===== src/rtl/minlogic_seq_ctrl.sv =====
// minlogic_seq_ctrl
// Registered sequencer for the three-state S/T/U minimal-logic machine.
// Incoming (a,b) symbols are buffered in a small FIFO and applied one per
// step, either free-running (run=1) or one per step pulse (run=0).
// The illegal encoding 11 is held for TRAP_CYCLES cycles and then forced
// back to S0 with a one-cycle trap pulse. Per-state visit counters
// saturate and can be cleared for debug.
//
// Ports
//   clk, rst_n                 clock, async active-low reset
//   in_valid, in_a, in_b       symbol offer
//   in_ready                   FIFO has room (current level only)
//   run, step                  free-run / single-step pop control
//   load_en, load_state        direct state load (highest priority)
//   clr_cnt                    synchronous clear of visit counters
//   state_q, s, t, u           state register and its Moore decode
//   trap                       one-cycle pulse after forced recovery
//   busy                       FIFO non-empty or state is 11
//   fifo_level                 FIFO occupancy
//   cnt_s0, cnt_s1, cnt_s2     saturating entry counters
//
// state  | meaning
// ST_S0  | S: idle state, (a=1,b=0) leads to the illegal code
// ST_S1  | T: b=1 holds, b=0 advances to U
// ST_S2  | U: always returns to S
// ST_ILL | illegal 11: pops frozen, timer runs until forced recovery
module minlogic_seq_ctrl #(
  parameter int FIFO_DEPTH  = 4,
  parameter int CNT_W       = 8,
  parameter int TRAP_CYCLES = 2
) (
  input  logic                              clk,
  input  logic                              rst_n,
  input  logic                              in_valid,
  input  logic                              in_a,
  input  logic                              in_b,
  output logic                              in_ready,
  input  logic                              run,
  input  logic                              step,
  input  logic                              load_en,
  input  logic [1:0]                        load_state,
  input  logic                              clr_cnt,
  output logic [1:0]                        state_q,
  output logic                              s,
  output logic                              t,
  output logic                              u,
  output logic                              trap,
  output logic                              busy,
  output logic [$clog2(FIFO_DEPTH):0]       fifo_level,
  output logic [CNT_W-1:0]                  cnt_s0,
  output logic [CNT_W-1:0]                  cnt_s1,
  output logic [CNT_W-1:0]                  cnt_s2
);

  localparam int AW = $clog2(FIFO_DEPTH);
  localparam int LW = AW + 1;
  localparam int TW = $clog2(TRAP_CYCLES + 1);
  localparam logic [LW-1:0] DEPTH_L    = LW'(FIFO_DEPTH);
  localparam logic [TW-1:0] TRAP_LAST  = TW'(TRAP_CYCLES - 1);

  typedef enum logic [1:0] {
    ST_S0  = 2'b00,
    ST_S1  = 2'b01,
    ST_S2  = 2'b10,
    ST_ILL = 2'b11
  } state_t;

  state_t           r_state;
  state_t           w_state_nxt;
  state_t           w_dest;
  logic [TW-1:0]    r_timer;
  logic [TW-1:0]    w_timer_nxt;
  logic             w_recover;
  logic             r_trap;

  logic [1:0]       r_mem [FIFO_DEPTH];
  logic [AW-1:0]    r_wr_ptr;
  logic [AW-1:0]    r_rd_ptr;
  logic [LW-1:0]    r_level;
  logic [1:0]       w_sym;
  logic             w_push;
  logic             w_pop;

  logic [CNT_W-1:0] r_cnt [3];
  logic [2:0]       w_inc;

  // FIFO: level is registered, so a symbol becomes poppable the cycle after
  // its push and in_ready never bypasses a same-cycle pop.
  assign in_ready = (r_level < DEPTH_L);
  assign w_push   = in_valid & in_ready;
  assign w_pop    = (r_level != '0) & (r_state != ST_ILL) & ~load_en & (run | step);
  assign w_sym    = r_mem[r_rd_ptr];

  always_ff @(posedge clk) begin
    if (w_push) r_mem[r_wr_ptr] <= {in_a, in_b};
  end

  always_ff @(posedge clk or negedge rst_n) begin
    if (!rst_n) begin
      r_wr_ptr <= '0;
      r_rd_ptr <= '0;
      r_level  <= '0;
    end else begin
      if (w_push) r_wr_ptr <= r_wr_ptr + 1'b1;
      if (w_pop)  r_rd_ptr <= r_rd_ptr + 1'b1;
      case ({w_push, w_pop})
        2'b10:   r_level <= r_level + 1'b1;
        2'b01:   r_level <= r_level - 1'b1;
        default: r_level <= r_level;
      endcase
    end
  end

  // State register
  always_ff @(posedge clk or negedge rst_n) begin
    if (!rst_n) begin
      r_state <= ST_S0;
      r_timer <= '0;
      r_trap  <= 1'b0;
    end else begin
      r_state <= w_state_nxt;
      r_timer <= w_timer_nxt;
      r_trap  <= w_recover;
    end
  end

  // Next state: load beats trap recovery, which beats a pop.
  always_comb begin
    w_state_nxt = r_state;
    w_timer_nxt = r_timer;
    w_recover   = 1'b0;
    case (r_state)
      ST_S0:   w_dest = (w_sym[1] & ~w_sym[0]) ? ST_ILL : ST_S0;
      ST_S1:   w_dest = w_sym[0] ? ST_S1 : ST_S2;
      default: w_dest = ST_S0;
    endcase
    if (load_en) begin
      w_state_nxt = state_t'(load_state);
      w_timer_nxt = '0;
    end else if (r_state == ST_ILL) begin
      if (r_timer == TRAP_LAST) begin
        w_state_nxt = ST_S0;
        w_timer_nxt = '0;
        w_recover   = 1'b1;
      end else begin
        w_timer_nxt = r_timer + 1'b1;
      end
    end else if (w_pop) begin
      w_state_nxt = w_dest;
    end
  end

  // Counter increment select; pop and recovery are mutually exclusive.
  always_comb begin
    w_inc = 3'b000;
    if (w_pop) begin
      case (w_dest)
        ST_S0:   w_inc = 3'b001;
        ST_S1:   w_inc = 3'b010;
        ST_S2:   w_inc = 3'b100;
        default: w_inc = 3'b000;
      endcase
    end
    if (w_recover) w_inc = 3'b001;
  end

  always_ff @(posedge clk or negedge rst_n) begin
    if (!rst_n) begin
      for (int i = 0; i < 3; i++) r_cnt[i] <= '0;
    end else if (clr_cnt) begin
      for (int i = 0; i < 3; i++) r_cnt[i] <= '0;
    end else begin
      for (int i = 0; i < 3; i++) begin
        if (w_inc[i] && (r_cnt[i] != '1)) r_cnt[i] <= r_cnt[i] + 1'b1;
      end
    end
  end

  assign state_q    = r_state;
  assign s          = (r_state == ST_S0);
  assign t          = (r_state == ST_S1);
  assign u          = (r_state == ST_S2);
  assign trap       = r_trap;
  assign busy       = (r_level != '0) | (r_state == ST_ILL);
  assign fifo_level = r_level;
  assign cnt_s0     = r_cnt[0];
  assign cnt_s1     = r_cnt[1];
  assign cnt_s2     = r_cnt[2];

endmodule


===== config.mk =====
export PLATFORM = asap7
export DESIGN_NAME = minlogic_seq_ctrl
export DESIGN_NICKNAME = d
export VERILOG_FILES = /design/src/rtl/minlogic_seq_ctrl.sv
export SDC_FILE = /design/constraint.sdc
export NUM_CORES = 1
export LEC_CHECK = 0
export ABC_AREA = 0
export BUFFER_PORTS_ARGS = -buffer_cell BUFx2_ASAP7_75t_R
export CORE_MARGIN = 2
export CORE_UTILIZATION = 40
export CORNER = TC
export CTS_CLUSTER_SIZE = 30
export DETAILED_ROUTE_END_ITERATION = 8
export GPL_ROUTABILITY_DRIVEN = 0
export PLACE_DENSITY = 0.76
export SYNTH_ARGS = -nofsm -noshare
export SYNTH_HDL_FRONTEND = slang
export SYNTH_SLANG_ARGS = --single-unit

===== constraint.sdc =====
# times in ps, capacitances in fF
create_clock -name clk -period 313 [get_ports clk]
set_clock_uncertainty 20 [all_clocks]
set_input_delay 62.6 -clock clk [delete_from_list [all_inputs] [get_ports clk]]
set_output_delay 62.6 -clock clk [all_outputs]
set_load 5 [all_outputs]

======== Word-level counts from Yosys, hierarchy flattened ========
Memories as Yosys holds them, arrays and structs flattened.
Cells that the tools add are included.
Widths: inputs -> output; s select.
word-level totals
  register bits ........................... 36
  RAM bits ................................ 8
  input port bits ......................... 11
  output and inout port bits .............. 35
  logic and storage cells ................. 77
  memories ................................ 1
cells by class
  $add $sub $neg .......................... 8
  order comparisons ....................... 1
  equality and inequality tests ........... 13
  mux-type cells .......................... 23
  bitwise operators ....................... 9
  reduce and logical (&&, ||, !) cells .... 13
memory list
  name   depth  bits a word  rd ports  clocked after memory_dff  write ports  line  RTL
  r_mem  4      2            1         0                         1            76    logic [1:0] r_mem [FIFO_DEPTH];
operator list
  cell                 number
  $add 8x1->8 const B  3
  $mux 24              1
  $mux 8               3
  $ne 8x8->1 const B   3
  $mux 2               9
  $reduce_bool 2->1    5
  $pmux 3 s3           1
  $eq 2x1->1 const B   4
  $eq 2x2->1 const B   4
  $add 2x1->2 const B  3
  $mux 3               2
  $pmux 3 s2           1
  $reduce_bool 3->1    2
  $and 1x1->1          5
  $mux 1               5
  $logic_not 2->1      2
  $pmux 2 s2           1
  $add 3x1->3 const B  1
  $logic_and 1x1->1    3
  $lt 3x3->1 const B   1
  $ne 3x2->1 const B   1
  $sub 3x1->3 const B  1
  $ne 2x2->1 const B   1
  $not 1->1            2
  2 further kinds      3

======== Logic depth before layout (Yosys ltp) ========
Gate-level depths: netlist (run 1).
An unclocked memory read counts as a cell.
  word-level depth ........................ 12
  gate-level depth with buffers ........... 7
  gate-level depth less buffers ........... 6

======== Worst setup path before layout (run 1) ========
OpenSTA, ideal clock, no wires.
  kind .................................... register to register
  from .................................... register r_level[2] (netlist: fifo_level[2])
  to ...................................... register r_cnt, in the netlist cnt_s1[4]
  setup time .............................. 18.5 ps
  data arrival time ....................... 296.1 ps
  data required time ...................... 274.5 ps
  slack ................................... -21.7 ps
  stages on the path, launching flop included .. 8
  path buffers ............................ 1
  period minus slack after synthesis ...... 334.7 ps
  path through ............................ DFFASRHQNx1 > AND3x2 > OR3x1 > OR2x2 > BUFx6f > OR5x1 > XNOR2x1 > AND2x4
between the ends
  longest elaborated chain between the ends .. 8
RTL lines
  item                         line  RTL
  start, declared              79    logic [LW-1:0] r_level;
  start signal, assigned       107   2'b10: r_level <= r_level + 1'b1;
  start signal, assigned       108   2'b01: r_level <= r_level - 1'b1;
  start signal, assigned       109   default: r_level <= r_level;
  $reduce_bool 3->1            91    assign w_pop = (r_level != '0) & (r_state != ST_ILL) & ~load_en & (run | step);
  $and 1x1->1 (3 in series)    91
  $mux 3                       156   if (w_pop) begin
  $mux 3                       164   if (w_recover) w_inc = 3'b001;
  $logic_and 1x1->1            174   if (w_inc[i] && (r_cnt[i] != '1)) r_cnt[i] <= r_cnt[i] + 1'b1;
  $reduce_bool 2->1 (no line)  -
  end, declared                84    logic [CNT_W-1:0] r_cnt [3];
No other way between the ends.
A chain may end at the register's enable or synchronous reset.

======== Final worst setup path (run 1) ========
  from .................................... register r_level[1] (netlist: fifo_level[1])
  to ...................................... register r_cnt, in the netlist cnt_s1[4]
Same word-level chain as after synthesis.

==> results of run 1 <==
## kinds of logic (layout without fill, tap and decap cells)
logic type                Yosys count  count (layout)  share of synthesized area [%]
DFF                                44              44                           44.1
xor gates and xnor gates           13              13                           5.87
buffers and inverters              44             116                           5.99
AOI/OAI and AO/OA                  56              56                           19.7
and+or+nand+nor                    90              90                           24.3
other                               1              36                          0.121
## flip-flops by register name, indices dropped and copies added, names as in the netlist
register / flops
r_timer: 2
r_rd_ptr: 2
trap: 1
cnt_s0: 8
cnt_s2: 8
r_wr_ptr: 2
state_q: 2
r_mem: 8
cnt_s1: 8
fifo_level: 3
## through the flow
stage / area (µm²) / setup TNS, ps
3_3_place_gp: 43.9 / 0
5_1_grt: 45.6 / -11.7
2_1_floorplan: 37.9 / -47.7
3_5_place_dp: 43.9 / 0
6_report: 45.6 / 0
4_1_cts: 45.2 / 0
## worst paths after layout
check,start,endpoint,cells after the start
worst max-delay path,fifo_level[1],cnt_s1[4],6
max in group asynchronous,rst_n,cnt_s0[7],1
worst max register to register,fifo_level[1],cnt_s1[4],6
worst min-delay path,in_a,r_mem[0][1],2
worst min register to register,r_timer[1],r_timer[1],1
min in group asynchronous,rst_n,fifo_level[0],1
## placed cells by master, fill, tap and decap left out, types with 9 or more instances in the layout
master and n:
BUFx2 50, BUFx3 23, OAI21x1 11, AO21x1 12, XNOR2x2 9, OR4x1 9
INVx1 34, AND3x1 9, NOR2x1 11, AND2x2 16, TIEHIx1 36, OR3x1 16
DFFASRHQNx1 36
## layout make-up
type                       count  area (µm²)
tap                           68        1.98
tie                           36        1.57
fill                         467        41.1
sequential                    44        16.0
clock buffer                   6       0.539
inverter                      39        1.78
multi-input combinational    159        18.2
clock inverter                 2       0.175
timing repair buffer          69        5.44
## metal layers
| metal | wire (µm) | part of all wire (%) | GRT usage (%) | up-vias |
|---|---|---|---|---|
| M1 | - | - | - | 1016 |
| M2 | 276 | 39 | 11.0 | 1422 |
| M3 | 344 | 48 | 9.43 | 146 |
| M4 | 66 | 9.3 | 1.75 | 32 |
| M5 | 26 | 3.6 | 1.57 | 0 |
| M6 | 0 | 0 | 0 | 0 |
| M7 | 0 | 0 | 0 | - |
## power by group through the flow
| stage | registers, mW | logic, mW | clock network (mW) |
|---|---|---|---|
| floorplan | 0.232 | 0.261 | 0 |
| global placement | 0.232 | 0.323 | 0 |
| detailed placement | 0.232 | 0.328 | 0 |
| CTS | 0.220 | 0.353 | 0.0871 |
| global route | 0.223 | 0.380 | 0.0907 |
| finish | 0.220 | 0.361 | 0.0863 |
## repair_timing
action,CTS,global route
endpoints found under the hold margin,0,2
setup buffers,6,3
endpoints found under the setup margin,7,11
pin swaps,1,12
hold buffers,0,1
resized for setup,1,4
==> key figures, run 1 <==
Place
  – Post-DP HPWL: 573 µm
  – Worst slack at placement: 4.47 ps
  – Port bufs: 45
  – Cell Count Post-Placement: 405

Detailed routing
  – Via count: 2616
  – DRT Pass-1 Iters: 2
  – Vias per Instance: 6.18
  – Antenna viol nets, final: 0
  – WL final: 713 µm
  – Residual DRC count: 0
  – Initial drt markers: 59
  – DR WL/cell: 1.69 µm

Critical path
  – Arr. time, crit path: 331 ps
  – CP max stage delay: 74 ps
  – Critical path buffer and inverter count: 0
  – Worst path required time: 337 ps
  – Crit Path Max Fanout: 8
  – Worst-path cell with the longest stage delay: DFFASRHQNx1
  – CP Launch Type: flip-flop
  – Crit. End Element: flip-flop
  – Crit-path cells: AND3x2, OR3x1, OR2x2, OR5x1, XNOR2x1, AND2x4
  – Critical path class: reg2reg
  – Critical path's top delay family: simple AND/OR/NAND/NOR gates
  – Reg2reg setup slack: 6 ps

Floorplanning
  – Die area: 183 µm²
  – Row count: 34
  – Initial Util: 41.8%
  – Floorplan core area: 86.8 µm²
  – Die span in y: 13.5 µm
  – IO Pins: 46
  – Die boundary width: 13.5 µm

Synth
  – Post-synth top area share: 37.6%
  – Synth area leader: DFFASRHQNx1
  – Netlist Area Pre-Place: 36.3 µm²
  – Avg Inst Size Synth: 0.146 µm²
  – Unique masters post-synth: 34
  – Largest cells by area after synthesis: DFFASRHQNx1, DFFHQNx1, INVx1
  – Sequential share of the synthesized area: 44.1%
  – Async S/R FF share, synth: 81.8%
  – Synth cell count leaders: INVx1, DFFASRHQNx1, AND2x2, OR3x1, AO21x1
  – Synthesis Warnings: 1
  – Commonest register cell after synthesis: DFFASRHQNx1
  – Syn Inst Count: 248
  – Count leader, synth: INVx1
  – Flops & latches, synth: 44

Pwr
  – Switch Pwr: 0.279 mW
  – IR drop worst, VDD: 3.97 mV
  – Cell Pwr Density: 14600 nW/µm²
  – Sequential Power Share: 33.0%
  – Comb pwr share: 54.1%
  – Clock power frac: 12.9%
  – Leakage power figure: 34.6 nW
  – Total chip power: 0.667 mW
  – Switching share of power: 41.9%
  – Int Power: 0.387 mW

GRT
  – Vias in the first global route: 2433
  – Total Routing Usage GR: 4.86%
  – First-pass GRT wire length: 1170 µm
  – Global route overflow: 0
  – Largest net degree at the start of global routing: 37

Timing
  – Final hold vios: 0
  – Minimum clock period: 307 ps
  – RSZ-0062 raised after global routing: true
  – FMAX: 3250 MHz
  – Max Transition Viols Final: 0
  – Setup ws final: 5.74 ps
  – WHS: 5.25 ps
  – Final count of negative-setup-slack endpoints: 0
  – Period utilization: 98.2%
  – Least-Margin Pin Slew: 165 ps
  – Slew HR: 48.6%

Worst hold path
  – Hold Path Class: in2reg

Clock network
  – CTS max path bufs: 2
  – Number of buffers created by CTS: 5
  – Clock slew at reported path FFs: 42 ps
  – Htree depth: 2
  – Clock insertion delay at the later pin of the skew report: 57 ps
  – Clk sinks: 44
  – TritonCTS clock tree: built
  – Root buf cell: BUFx2

Finish
  – Area Growth Syn to Fin: 25.8%
  – Layout Nets: 365
  – Antenna Cells: 0
  – Share of cells above drive strength 1: 40.6%
  – Final Non-Filler Cells: 423
  – Post-layout util: 52.6%

Run status
  – Outcome: completed

Job
  – Max-Cap Viols: 0
No activity file was read; power rests on OpenSTA's default activity.
==> inputs of run 2 (changes only) <==
--- a/config.mk
+++ b/config.mk
@@ -14,6 +14,8 @@
 export DETAILED_ROUTE_END_ITERATION = 8
 export GPL_ROUTABILITY_DRIVEN = 0
 export PLACE_DENSITY = 0.76
+export RECOVER_POWER = 25
+export REMOVE_ABC_BUFFERS = 1
 export SYNTH_ARGS = -nofsm -noshare
 export SYNTH_HDL_FRONTEND = slang
 export SYNTH_SLANG_ARGS = --single-unit
==> run 2 against run 1 <==
The flow now finishes with violations (setup timing). Worst hold slack got worse by 0.79 ps. Cell area increased by 0.22%. Combinational power about the same. Count of clock-buffer cells in the layout unchanged. Register-to-register slack about the same. Sequential cell count unchanged. Global-route usage decreased by 0.054 points. Critical path depth decreased by 2. Non-clock buffer count increased by 1. First-iteration DRC count decreased by 6.8%. Critical endpoint is now busy.
==> key figures, run 2 (synthesis results as in run 1) <==
Detailed routing
  – Antenna viol nets, final: 0
  – M3 routed WL: 372 µm
  – Vias per Instance: 6.15
  – DR WL M4: 62 µm
  – Residual DRC count: 0
  – DRT Pass-1 Iters: 4
  – WL final: 724 µm
  – DR WL/cell: 1.71 µm
  – Wl on M2: 262 µm
  – Initial drt markers: 55
  – Via count: 2608

Timing
  – FMAX: 3190 MHz
  – RSZ-0062 raised after global routing: true
  – Minimum clock period: 314 ps
  – Slew HR: 49.8%
  – Setup ws final: -0.618 ps
  – Least-Margin Pin Slew: 161 ps
  – Final hold vios: 0
  – Max Transition Viols Final: 0
  – Final count of negative-setup-slack endpoints: 1
  – Period utilization: 100%

Finish
  – Antenna Cells: 0
  – Share of cells above drive strength 1: 40.2%
  – Most common cell after layout, fill and taps aside: BUFx2
  – Fin area: 45.7 µm²
  – Layout Nets: 366
  – Number of fillers in the final layout: 469
  – Final Non-Filler Cells: 424
  – Area Growth Syn to Fin: 26.0%
  – Commonest cells after routing, fill and taps aside: BUFx2, DFFASRHQNx1, TIEHIx1

Critical path
  – CP Launch Type: flip-flop
  – Crit. End Element: output port
  – RR Startpoint: state_q[0]
  – Crit-path most repeated cell: BUFx3
  – R2R depth: 6
  – Reg2reg setup slack: 7 ps
  – Critical path class: reg2out
  – Worst-path cell with the longest stage delay: DFFASRHQNx1
  – R2r endpoint: cnt_s0[2]
  – Crit Path Max Fanout: 3
  – Worst path required time: 230 ps
  – CP endpoint: busy
  – Arr. time, crit path: 231 ps
  – Worst setup path start: state_q[1]
  – CP max stage delay: 73 ps
  – Crit-path cells: BUFx3, NOR2x2, OR4x1, BUFx3

GRT
  – Vias in the first global route: 2423
  – Total Routing Usage GR: 4.80%
  – Global route overflow: 0
  – First-pass GRT wire length: 1160 µm
  – Largest net degree at the start of global routing: 37

Run status
  – Outcome: finished, violations left
  – Failing checks: setup timing

Clock network
  – Clock slew at reported path FFs: 42 ps
  – Number of buffers created by CTS: 5
  – CTS max path bufs: 2
  – Htree depth: 2
  – Root buf cell: BUFx2
  – TritonCTS clock tree: built
  – Clk sinks: 44
  – Clock insertion delay at the later pin of the skew report: 59 ps

Floorplanning
  – Row count: 34
  – Die span in y: 13.5 µm
  – IO Pins: 46
  – Die area: 183 µm²
  – Die boundary width: 13.5 µm
  – Initial Util: 41.8%
  – Floorplan core area: 86.8 µm²

Place
  – Post-DP HPWL: 572 µm
  – Port bufs: 45
  – Cell Count Post-Placement: 409
  – Area after DPL: 44.2 µm²

Worst hold path
  – Worst hold start: load_state[0]
  – Hold Path Class: in2reg

Pwr
  – Cell Pwr Density: 14700 nW/µm²
  – IR drop worst, VDD: 4.49 mV
  – Leakage power figure: 34.7 nW

Job
  – Max-Cap Viols: 0
==> run 2: critical path: cells and delay by family (launching register included) <==
family	cells	cell delay (ps)
DFF	1	73
and+or+nand+nor	2	49
buffers and inverters	2	52
==> run 2: layout make-up <==
class	instances	area, µm²	share of cell area (%)
multi-input combinational	159	18.1	39.6
tie	36	1.57	3.44
clock inverter	2	0.175	0.383
tap	68	1.98	4.34
timing repair buffer	70	5.60	12.2
inverter	39	1.78	3.89
sequential	44	16.0	34.9
clock buffer	6	0.539	1.18
==> run 2: power by group <==
group	internal [mW]	switching, mW
Combinational	0.175	0.188
Clock	0.0305	0.0579
Sequential	0.185	0.0357
Total	0.391	0.281
==> run 2: worst min-delay path by stage <==
stage	end	slack, ps	depth (start not counted)
after floorplan	cnt_s0[0]	21	0
after global placement	r_timer[1]	40	1
after global routing	state_q[1]	2	2
after detailed placement	r_timer[1]	42	1
final	state_q[0]	4	2
after CTS	cnt_s1[7]	0.04	2
==> run 2: through the flow <==
step	TNS, ps	utilization, %	power (mW)	hold WS (ps)	worst slack, ps
floorplan	-30.5	-	0.486	21.4	-13.1
global placement	0	51.0	0.565	40.2	14.2
detailed placement	0	51.0	0.569	41.8	8.10
CTS	-1.95	52.3	0.665	0.0412	-1.95
global route	-15.1	52.7	0.696	1.69	-9.25
finish	-0.618	52.7	0.672	4.46	-0.618
==> run 2: metal layers <==
| layer | part of all wire (%) | GRT usage [%] | vias up |
|---|---|---|---|
| M1 | - | - | 1019 |
| M2 | 36 | 10.1 | 1436 |
| M3 | 51 | 10.0 | 118 |
| M4 | 8.6 | 1.77 | 35 |
| M5 | 3.6 | 1.36 | 0 |
| M6 | 0 | 0 | 0 |
| M7 | 0 | 0 | - |
==> run 2: what timing repair did <==
action	4_1_cts	5_1_grt
hold buffers	1	1
pin swaps	1	5
setup buffers	3	2
hold endpoints to repair	1	1
setup endpoints to repair	2	7
resized for setup	6	3
==> inputs of run 3 (changes only) <==
--- a/config.mk
+++ b/config.mk
@@ -13,7 +13,6 @@
 export CTS_CLUSTER_SIZE = 30
 export DETAILED_ROUTE_END_ITERATION = 8
 export GPL_ROUTABILITY_DRIVEN = 0
-export PLACE_DENSITY = 0.76
 export RECOVER_POWER = 25
 export REMOVE_ABC_BUFFERS = 1
 export SYNTH_ARGS = -nofsm -noshare
==> run 3 against run 2 <==
Cell area grew 2.4%. Final cell count grew 1.9%. Die area is the same. Total power grew 4.5%. Fmax grew 1.8%. The flow now finishes without violations. Via count grew 0.35%. Worst hold slack lost 2.6 ps. First-iteration DRC count shrank 27%. Sequential share of layout area shrank 0.81 points. Sequential power is essentially flat. Critical endpoint is now cnt_s0[1].
==> key figures, run 3 (synthesis results as in run 1) <==
Run status
  – Outcome: completed

Detailed routing
  – Antenna viol nets, final: 0
  – DR WL/cell: 1.71 µm
  – Residual DRC count: 0
  – Initial drt markers: 40
  – Via count: 2617
  – DRT Pass-1 Iters: 3
  – WL final: 739 µm
  – Vias per Instance: 6.06

Finish
  – Layout Nets: 374
  – Share of cells above drive strength 1: 42.0%
  – Area Growth Syn to Fin: 29.0%
  – Antenna Cells: 0
  – Fin area: 46.8 µm²
  – Commonest cells after routing, fill and taps aside: BUFx2, DFFASRHQNx1, TIEHIx1
  – Most common cell after layout, fill and taps aside: BUFx2

Pwr
  – Switching share of power: 39.9%
  – IR drop worst, VDD: 4.12 mV
  – Cell Pwr Density: 15000 nW/µm²
  – Sequential Power Share: 31.5%
  – Clock power frac: 14.5%
  – Comb pwr share: 54.0%
  – Switch Pwr: 0.280 mW
  – Leakage power figure: 36.7 nW
  – Total chip power: 0.702 mW
  – Int Power: 0.422 mW

Clock network
  – Clock insertion delay at the later pin of the skew report: 56 ps
  – Root buf cell: BUFx2
  – TritonCTS clock tree: built
  – Clk sinks: 44
  – Number of buffers created by CTS: 5
  – Htree depth: 2
  – Clock slew at reported path FFs: 41 ps
  – CTS max path bufs: 2

Critical path
  – Arr. time, crit path: 328 ps
  – Crit Path Max Fanout: 6
  – Worst path required time: 333 ps
  – R2R depth: 6
  – CP Launch Type: flip-flop
  – Crit. End Element: flip-flop
  – Critical path class: reg2reg

GRT
  – Largest net degree at the start of global routing: 37
  – First-pass GRT wire length: 1210 µm
  – Total Routing Usage GR: 5.08%
  – Vias in the first global route: 2478
  – Global route overflow: 0

Timing
  – FMAX: 3250 MHz
  – Final count of negative-setup-slack endpoints: 0
  – Least-Margin Pin Slew: 163 ps
  – WHS: 1.82 ps
  – Max Transition Viols Final: 0
  – RSZ-0062 raised after global routing: true
  – Slew HR: 48.9%
  – Period utilization: 98.4%
  – Setup ws final: 4.91 ps
  – Final hold vios: 0
  – TNS Setup: 0 ps
  – Minimum clock period: 308 ps

Floorplanning
  – Floorplan core area: 86.8 µm²
  – IO Pins: 46
  – Die area: 183 µm²
  – Row count: 34
  – Initial Util: 41.8%
  – Die span in y: 13.5 µm
  – Die boundary width: 13.5 µm

Place
  – Post-DP HPWL: 581 µm
  – Area after DPL: 44.2 µm²
  – Port bufs: 45
  – Worst slack at placement: 2.20 ps

Worst hold path
  – Hold Crit Depth: 2
  – Hold Path Class: in2reg

Job
  – Max-Cap Viols: 0
run 3: cell count changes in the layout (fill, tap and decap cells not counted), moves of 2 or more:
cell	before	now
BUFx10	0	2
BUFx2	49	47
BUFx3	24	33
BUFx4f	0	2
INVx3	2	0
run 3: layer usage:
metal | track usage (%) | wire [µm]
M4 | 1.99 | 71
M6 | 0 | 0
M2 | 11.6 | 299
M3 | 9.85 | 345
M7 | 0 | 0
M5 | 1.34 | 23
run 3: final cells by class:
type                            count  area (µm²)
Tie cell                           36        1.57
Sequential cell                    44        16.0
Clock buffer                        8       0.889
Multi-Input combinational cell    159        18.2
Tap cell                           68        1.98
Fill cell                         494        39.9
Timing Repair Buffer               78        6.36
Inverter                           39        1.81
run 3: path summary, 6_finish.rpt:
path,slack (ps),from,endpoint
min,2,clr_cnt,cnt_s1[7]
min in group asynchronous,11,rst_n,trap
min reg2reg,38,r_timer[1],r_timer[1]
max in group asynchronous,224,rst_n,r_wr_ptr[0]
max reg2reg,5,r_rd_ptr[1],cnt_s0[1]
max,5,r_rd_ptr[1],cnt_s0[1]
run 3: critical path, cell delays in order, from the launching register on:
cell and delay (ps):
DFFASRHQNx1 84, INVx2 28, AOI211x1 38, AO211x2 36, OA211x2 36, XNOR2x2 30, AND2x2 18
run 3: per-stage QoR:
| step | utilization (%) | instances |
|---|---|---|
| floorplan | - | 278 |
| global placement | 51.0 | 409 |
| detailed placement | 51.0 | 409 |
| CTS | 53.0 | 425 |
| global route | 53.9 | 432 |
| finish | 53.9 | 432 |
run 3: power by group through the flow:
stage,Clock [mW],Combinational [mW],Sequential [mW]
3_3_place_gp,0,0.327,0.230
5_1_grt,0.108,0.398,0.224
2_1_floorplan,0,0.251,0.235
3_5_place_dp,0,0.329,0.230
6_report,0.102,0.379,0.221
4_1_cts,0.103,0.358,0.221
run 3: timing repair:
item,CTS,global route
hold buffers,0,1
setup endpoints to repair,9,20
gates resized for setup,5,10
setup buffers,8,6
endpoints found under the hold margin,0,1
pin swaps,8,17
